`src/rtl/usb_frame_tx_pkg.sv`:
```
// rtl/usb_frame_tx_pkg.sv - shared types and defaults for the FT2232H frame transmitter
package usb_frame_tx_pkg;

    localparam int         USB_DATA_WIDTH = 8;
    localparam logic [7:0] DEF_START_FLAG = 8'h5A;
    localparam logic [7:0] DEF_STOP_FLAG  = 8'hA5;

    typedef enum logic [2:0] {
        ST_IDLE  = 3'd0,
        ST_START = 3'd1,
        ST_SEQ   = 3'd2,
        ST_DATA  = 3'd3,
        ST_STOP  = 3'd4
    } state_t;

    function automatic int bytes_per_sample(input int sample_width);
        return (sample_width + 7) / 8;
    endfunction

endpackage

```
`src/rtl/usb_frame_tx_serializer.sv`:
```
// rtl/usb_frame_tx_serializer.sv - holds one sample and walks enabled channels, LSB byte first
module usb_frame_tx_serializer
    import usb_frame_tx_pkg::*;
#(
    parameter int CHANNELS     = 2,
    parameter int SAMPLE_WIDTH = 12
) (
    input  logic                             clk,
    input  logic                             rst,
    input  logic                             clear,
    input  logic [CHANNELS-1:0]              mask,
    input  logic [CHANNELS*SAMPLE_WIDTH-1:0] s_data,
    input  logic                             load,
    input  logic                             advance,
    output logic                             valid,
    output logic                             last,
    output logic [USB_DATA_WIDTH-1:0]        byte_o
);

    localparam int   CW     = $clog2(CHANNELS + 1);
    localparam int   NBYTES = bytes_per_sample(SAMPLE_WIDTH);
    localparam logic LAST_B = (NBYTES == 2);

    // Lowest enabled channel at or above 'from'; CHANNELS means none left.
    function automatic logic [CW-1:0] first_en(input logic [CHANNELS-1:0] m, input int from);
        logic [CW-1:0] r;
        r = CW'(CHANNELS);
        for (int i = CHANNELS - 1; i >= 0; i--) begin
            if (i >= from && m[i]) r = CW'(i);
        end
        return r;
    endfunction

    function automatic logic [7:0] pick(input logic [CHANNELS*SAMPLE_WIDTH-1:0] d,
                                        input logic [CW-1:0] ch, input logic b);
        logic [15:0] w;
        w = '0;
        for (int i = 0; i < CHANNELS; i++) begin
            if (CW'(i) == ch) w[SAMPLE_WIDTH-1:0] = d[i*SAMPLE_WIDTH +: SAMPLE_WIDTH];
        end
        return b ? w[15:8] : w[7:0];
    endfunction

    logic [CHANNELS*SAMPLE_WIDTH-1:0] hold_q;
    logic [CW-1:0]                    chan_q;
    logic                             bidx_q;
    logic                             valid_q;
    logic [7:0]                       byte_q;

    logic [CW-1:0] next_chan;
    logic [CW-1:0] first_chan;
    logic          at_last_byte;

    assign next_chan    = first_en(mask, int'(chan_q) + 1);
    assign first_chan   = first_en(mask, 0);
    assign at_last_byte = (bidx_q == LAST_B);

    assign valid  = valid_q;
    assign last   = at_last_byte && (next_chan == CW'(CHANNELS));
    assign byte_o = byte_q;

    // Load wins over advance so the next sample follows the last byte with no bubble.
    always_ff @(posedge clk) begin
        if (rst) begin
            hold_q  <= '0;
            chan_q  <= '0;
            bidx_q  <= 1'b0;
            valid_q <= 1'b0;
            byte_q  <= '0;
        end else if (clear) begin
            valid_q <= 1'b0;
        end else if (load) begin
            hold_q  <= s_data;
            chan_q  <= first_chan;
            bidx_q  <= 1'b0;
            byte_q  <= pick(s_data, first_chan, 1'b0);
            valid_q <= 1'b1;
        end else if (advance && valid_q) begin
            if (last) begin
                valid_q <= 1'b0;
            end else if (!at_last_byte) begin
                bidx_q <= 1'b1;
                byte_q <= pick(hold_q, chan_q, 1'b1);
            end else begin
                chan_q <= next_chan;
                bidx_q <= 1'b0;
                byte_q <= pick(hold_q, next_chan, 1'b0);
            end
        end
    end

endmodule

```
`src/rtl/usb_frame_tx.sv`:
```
// rtl/usb_frame_tx.sv - frames multi-channel samples onto the FT2232H sync-FIFO write port
module usb_frame_tx
    import usb_frame_tx_pkg::*;
#(
    parameter int         CHANNELS     = 2,
    parameter int         SAMPLE_WIDTH = 12,
    parameter int         FRAME_LEN    = 20480,
    parameter int         SEQ_EN       = 1,
    parameter logic [7:0] START_FLAG   = DEF_START_FLAG,
    parameter logic [7:0] STOP_FLAG    = DEF_STOP_FLAG
) (
    input  logic                             clk,
    input  logic                             rst,
    input  logic                             enable,
    input  logic                             abort,
    input  logic [CHANNELS-1:0]              chan_en,
    input  logic [CHANNELS*SAMPLE_WIDTH-1:0] s_data,
    input  logic                             s_valid,
    output logic                             s_ready,
    input  logic                             ft_txe_n_i,
    output logic                             ft_wr_n_o,
    output logic [USB_DATA_WIDTH-1:0]        ft_data_o,
    output logic                             busy,
    output logic                             frame_done
);

    localparam int               CTR_W = $clog2(FRAME_LEN + 1);
    localparam logic [CTR_W-1:0] LEN   = CTR_W'(FRAME_LEN);

    state_t              state_q, state_n;
    logic [7:0]          ctl_byte_q;
    logic                ctl_pending_q;
    logic [7:0]          seq_q;
    logic [CTR_W-1:0]    sample_ctr_q;
    logic [CHANNELS-1:0] mask_q;

    logic       in_data;
    logic       byte_pending;
    logic       accept;
    logic       ser_valid;
    logic       ser_last;
    logic [7:0] ser_byte;
    logic       ser_load;
    logic       ser_clear;

    assign in_data      = (state_q == ST_DATA);
    assign byte_pending = in_data ? ser_valid : ctl_pending_q;
    assign accept       = byte_pending && !ft_txe_n_i;

    assign ft_wr_n_o  = ~accept;
    assign ft_data_o  = in_data ? ser_byte : ctl_byte_q;
    assign busy       = (state_q != ST_IDLE);
    assign frame_done = (state_q == ST_STOP) && accept;

    assign s_ready   = in_data && !abort && (sample_ctr_q < LEN)
                       && (!ser_valid || (accept && ser_last));
    assign ser_load  = s_valid && s_ready;
    assign ser_clear = in_data && abort;

    usb_frame_tx_serializer #(
        .CHANNELS     (CHANNELS),
        .SAMPLE_WIDTH (SAMPLE_WIDTH)
    ) u_serializer (
        .clk     (clk),
        .rst     (rst),
        .clear   (ser_clear),
        .mask    (mask_q),
        .s_data  (s_data),
        .load    (ser_load),
        .advance (accept && in_data),
        .valid   (ser_valid),
        .last    (ser_last),
        .byte_o  (ser_byte)
    );

    always_ff @(posedge clk) begin
        if (rst) state_q <= ST_IDLE;
        else     state_q <= state_n;
    end

    always_comb begin
        state_n = state_q;
        case (state_q)
            ST_IDLE: begin
                if (enable) state_n = ST_START;
            end
            ST_START: begin
                if (abort)       state_n = ST_STOP;
                else if (accept) state_n = (SEQ_EN != 0) ? ST_SEQ
                                         : ((mask_q == '0) ? ST_STOP : ST_DATA);
            end
            ST_SEQ: begin
                if (abort)       state_n = ST_STOP;
                else if (accept) state_n = (mask_q == '0) ? ST_STOP : ST_DATA;
            end
            ST_DATA: begin
                if (abort) state_n = ST_STOP;
                else if (accept && ser_last && sample_ctr_q == LEN) state_n = ST_STOP;
            end
            ST_STOP: begin
                if (accept) state_n = ST_IDLE;
            end
            default: state_n = ST_IDLE;
        endcase
    end

    // Control bytes (START/SEQ/STOP) are loaded on state entry, which also
    // replaces a stalled data byte with STOP_FLAG on abort.
    always_ff @(posedge clk) begin
        if (rst) begin
            ctl_byte_q    <= '0;
            ctl_pending_q <= 1'b0;
            seq_q         <= '0;
            sample_ctr_q  <= '0;
            mask_q        <= '0;
        end else begin
            if (state_q == ST_IDLE && state_n == ST_START) begin
                mask_q       <= chan_en;
                sample_ctr_q <= '0;
            end
            if (ser_load) sample_ctr_q <= sample_ctr_q + CTR_W'(1);
            if (frame_done) seq_q <= seq_q + 8'd1;
            if (state_n != state_q) begin
                case (state_n)
                    ST_START: begin
                        ctl_byte_q    <= START_FLAG;
                        ctl_pending_q <= 1'b1;
                    end
                    ST_SEQ: begin
                        ctl_byte_q    <= seq_q;
                        ctl_pending_q <= 1'b1;
                    end
                    ST_STOP: begin
                        ctl_byte_q    <= STOP_FLAG;
                        ctl_pending_q <= 1'b1;
                    end
                    default: ctl_pending_q <= 1'b0;
                endcase
            end
        end
    end

endmodule

```
`config.mk`:
```
export PLATFORM = ihp-sg13g2
export DESIGN_NAME = usb_frame_tx
export DESIGN_NICKNAME = d
export VERILOG_FILES = /design/src/rtl/usb_frame_tx_pkg.sv /design/src/rtl/usb_frame_tx_serializer.sv /design/src/rtl/usb_frame_tx.sv
export SDC_FILE = /design/constraint.sdc
export NUM_CORES = 1
export LEC_CHECK = 0
export ABC_AREA = 1
export BUFFER_PORTS_ARGS = -buffer_cell sg13g2_buf_2
export CAP_MARGIN = 25
export CELL_PAD_IN_SITES_DETAIL_PLACEMENT = 0
export CELL_PAD_IN_SITES_GLOBAL_PLACEMENT = 2
export CORE_MARGIN = 25
export CORE_UTILIZATION = 37
export CTS_BUF_LIST = sg13g2_buf_4 sg13g2_buf_8
export DETAILED_ROUTE_END_ITERATION = 7
export GPL_ROUTABILITY_DRIVEN = 1
export PLACE_DENSITY_LB_ADDON = 0.2
export RECOVER_POWER = 50
export SLEW_MARGIN = 20
export SYNTH_ARGS = -nofsm -noshare
export SYNTH_HDL_FRONTEND = slang
export SYNTH_HIERARCHICAL = 1
export SYNTH_SLANG_ARGS = --single-unit
```
`constraint.sdc`:
```
create_clock -name clk -period 2.44 [get_ports clk]
set_input_delay 0.122 -clock clk [delete_from_list [all_inputs] [get_ports clk]]
set_output_delay 0.122 -clock clk [all_outputs]
set_load 0.1 [all_outputs]
```
==> results <==
- The global routing usage summed across all routing layers is 0.0562.
- Timing would allow up to 491 MHz.
- The largest net degree at the start of global routing is 17.
- After synthesis, the netlist uses 29 different library cells.
- The count of H-tree levels built during CTS is 4.
- The checks that failed: hold timing, fanout limit.
- In the synthesized netlist, the number of instances is 495.
- Yosys attributes the largest share of cell area to sg13g2_dfrbpq_1 48%, sg13g2_nand2_1 12%, sg13g2_o21ai_1 7.2%.
- The filler cell count is 1133.
- The minimum hold slack is -0.988 ps.
- The post-synthesis xor/xnor area fraction is 0.00217.
- The flip-flop and latch count after synthesis is 65.
- Clock-pin slew was measured on the worst setup and hold paths at 30 ps.
- The number of placement rows is 35.
- The buffer type at the clock tree root is sg13g2_buf_4.
- The data arrival at the endpoint of the critical path is 2250 ps.
- The flow ran to the end, but the final reports show violations.
- The compound-gate portion of the synthesized area came to 0.148.
- The floorplan step set the die width to 185 microns.
- The number of antenna violations at the first check in global routing was 0.
- The share of synthesized area in the top cell type comes to 0.475.
- The routability congestion estimate from global placement is 0.507.
- The critical path in this run is classified as reg -> reg.
- In the routed design, unresolved DRC markers number 0.
- The first-pass GRT wire length is 21700 microns.
- The number of cells on the worst reg-to-reg path is 14.
- The via count of the first global-routing pass was 3584.
- The tool flagged a number of max-cap violations equal to 0.
- The die extent in y is 185 microns.
- Internal power comes to 2.06 mW.
- For this run, the share of the core covered by cells in the final layout is 0.468.
- The fraction of the cycle the final worst path needs is 0.835.
- The cell leakage power is 613 nW.
- The latest clock arrival within the worst-skew pair is 340 ps.
- The number of endpoints with negative hold slack in the final report is 1.
- STA classifies the critical path endpoint as a flip-flop.
- In this run the count of I/O pins placed on the die edge is 44.
- The initial cell density of the core is 0.378.
- The switching power is 502 uW.
- The CTS tree is done.
- The number of setup violations in the final report is 0.
- The number of tap instances is 0.
- The detailed placer's ending HPWL is 10500 microns.
- The most used flip-flop cell after synthesis is sg13g2_dfrbpq_1.
- Summing every instance area after synthesis gives 6700 sq um.
- For this design, the sink count on the clock tree is 65.
- The switching part of the total power is 0.196.
- The actual transition at the worst max-transition pin is 444 ps.
- The power density over cell area is 309 nW/um^2.
- The area share of and/or/nand/nor cells after synthesis is 0.299.
- The endpoint of the worst hold-timing path is ctl_pending_q.
- Of the total power, combinational logic draws 0.090.
- The clock arrives with 5.16 ps of skew.
- The data required time at the worst endpoint is 2650 ps.
- Buffers placed on the I/O ports in this run total 43.
- Hold repair after CTS inserted 18 buffers.
- The class of the most critical hold timing path is in -> reg.
- Setup repair after global routing left no endpoint under its margin.
- The worst path in the final design needs a cycle of 2040 ps, including I/O delays and setup.
- For this run, the detailed router's first-pass iteration total came to 4.
- The launch instance of the worst register-to-register path is state_q[0].
- The number of buffers added by the clock tree synthesis step is 17.
- The average cell area after synthesis is 13.5 sq um.
- STA classifies the critical path startpoint as a flip-flop.
- The buffer count from post-CTS setup fixing is 0.
- The violation count after the first detailed-routing iteration is 108.
- The main combinational cell family by area after synthesis is simple AND/OR/NAND/NOR gates.
- During synthesis, Yosys emitted a total of 4 warnings.
- The antenna violation net count after detailed routing is 0.
- VDD sags by at most 3.40 mV.
- The reg2reg setup slack is 400 ps.
- The routed via count is 3426.
- The routed wire length is 13400 microns.
- The total core area is 17700 sq um.
- For this run, the register share of the synthesized area comes to 0.475.
- In the synthesized netlist, the cells that appear most often are 110 x sg13g2_nand2_1, 65 x sg13g2_dfrbpq_1, 57 x sg13g2_inv_1, 53 x sg13g2_o21ai_1, 42 x sg13g2_nor2_1.
- The capture point of the worst reg-to-reg path is u_serializer/byte_o[7].
- Among all cell types in the netlist, the one instantiated most often is sg13g2_nand2_1.
- Measured against the total synthesized area, the mux share comes to 0.
- Of the total power, registers draw 0.577.
- The average detailed-routed wire length per instance is 20.4 microns.
- The count of final max-slew check failures is 0.
- The number of max-fanout violations in the final report was 1.
- Along the worst path, the maximum fanout reaches 8.
- Compared with the post-synthesis result, the final layout area differs by 23.6%.
- Post-CTS repair changed the size of 0 cells.
- The number of antenna diodes in the final layout is 0.
- The clock group share of total power is 0.333.
- The worst hold path was traced through 2 stages.
- The net count of the finished layout is 678.
- The final sum of negative setup slack is 0 ps.
- Of all cell types, the one taking the most synthesized area is sg13g2_dfrbpq_1.
- Of the cells placed in the final design, the portion with a size suffix greater than 1 is 0.0941.
- In this run the tightest slew margin relative to its limit is 0.823.
- The worst hold path begins at rst.
- Global routing finished with a remaining overflow of 0.
- The buffer depth of the longest clock path is 2.
- Using the TritonRoute via totals, the vias-per-cell ratio works out to 5.20.
- The die outline area is 34100 sq um.
## cells in the final DEF (no fill, tap or decap), drive strengths merged, types with 3 or more instances in the layout
master / n
nor2b: 17
and2: 3
a22oi: 7
dfrbpq: 65
o21ai: 53
tiehi: 65
nor3: 15
nor2: 49
a21oi: 37
a221oi: 5
nand2b: 11
nand3: 35
dlygate4sd3: 18
nand2: 115
inv: 78
buf: 82
## worst max-delay path, stage by stage, from the launching register on
cell and delay (ps):
sg13g2_dfrbpq_1 240, sg13g2_inv_2 70, sg13g2_nor3_2 180, sg13g2_inv_2 80, sg13g2_nor2_1 120, sg13g2_nand2_1 70
sg13g2_a21oi_1 100, sg13g2_and2_1 210, sg13g2_inv_4 40, sg13g2_nor2_1 290, sg13g2_inv_4 70, sg13g2_nand2_2 80
sg13g2_buf_1 190, sg13g2_o21ai_1 100, sg13g2_nor2_1 70
## flip-flops by register name, summed over array words and instances (netlist names)
register,flops
u_serializer/byte_o,8
ctl_byte_q,8
u_serializer/at_last_byte,1
ctl_pending_q,1
u_serializer/valid,1
state_q,3
seq_q,8
u_serializer/chan_q,2
u_serializer/hold_q,16
mask_q,2
sample_ctr_q,15
## power by group through the flow
stage | combinational [mW] | sequential (mW) | clock [mW]
CTS | 0.237 | 1.48 | 0.877
finish | 0.230 | 1.48 | 0.851
detailed placement | 0.219 | 1.49 | 0
global route | 0.253 | 1.48 | 0.928
floorplan | 0.160 | 1.49 | 0
global placement | 0.218 | 1.49 | 0
## final cells by class
cell class | count | area [sq um] | area share
Sequential cell | 65 | 3180 | 0.384
Multi-Input combinational cell | 351 | 2980 | 0.359
Timing Repair Buffer | 83 | 822 | 0.0992
Tie cell | 65 | 472 | 0.0569
Clock buffer | 17 | 392 | 0.0473
Inverter | 63 | 359 | 0.0434
Clock inverter | 15 | 81.6 | 0.00985
## how the worst max path moves through the flow
stage,from,to,slack [ps],cells past startpoint
5_1_grt,state_q[1],u_serializer/byte_o[1],130,14
6_report,state_q[0],u_serializer/byte_o[7],400,14
2_1_floorplan,state_q[0],u_serializer/chan_q[0],250,17
4_1_cts,state_q[0],sample_ctr_q[14],420,14
3_5_place_dp,state_q[0],sample_ctr_q[14],440,14
3_3_place_gp,state_q[1],sample_ctr_q[9],520,13
## metrics by stage
stage	total power, mW	cell area [sq um]	instances	hold WS (ps)	worst slack (ps)
after detailed placement	1.71	7580	609	291	435
final	2.56	8290	659	-0.988	403
after global placement	1.71	7580	609	287	520
after CTS	2.59	8350	659	2.36	417
after floorplan	1.65	7170	558	180	248
after global routing	2.66	8290	659	2.52	127
## per-layer routing
metal   part of all wire  vias to the layer above  GRT usage  wire (microns)
Metal5                 0                        -          0               0
Metal1                 -                     1904          -               -
Metal3              0.48                       18     0.0963            6390
Metal4            0.0041                        0          0              55
Metal2              0.52                     1504      0.132            6980
## cells by family after synthesis
group                     count (synthesis)
DFF                                      65
other                                     2
AOI/OAI and AO/OA                       103
buffers and inverters                    77
xor gates and xnor gates                  1
and+or+nand+nor                         247
(Power assumes the default switching activity.)
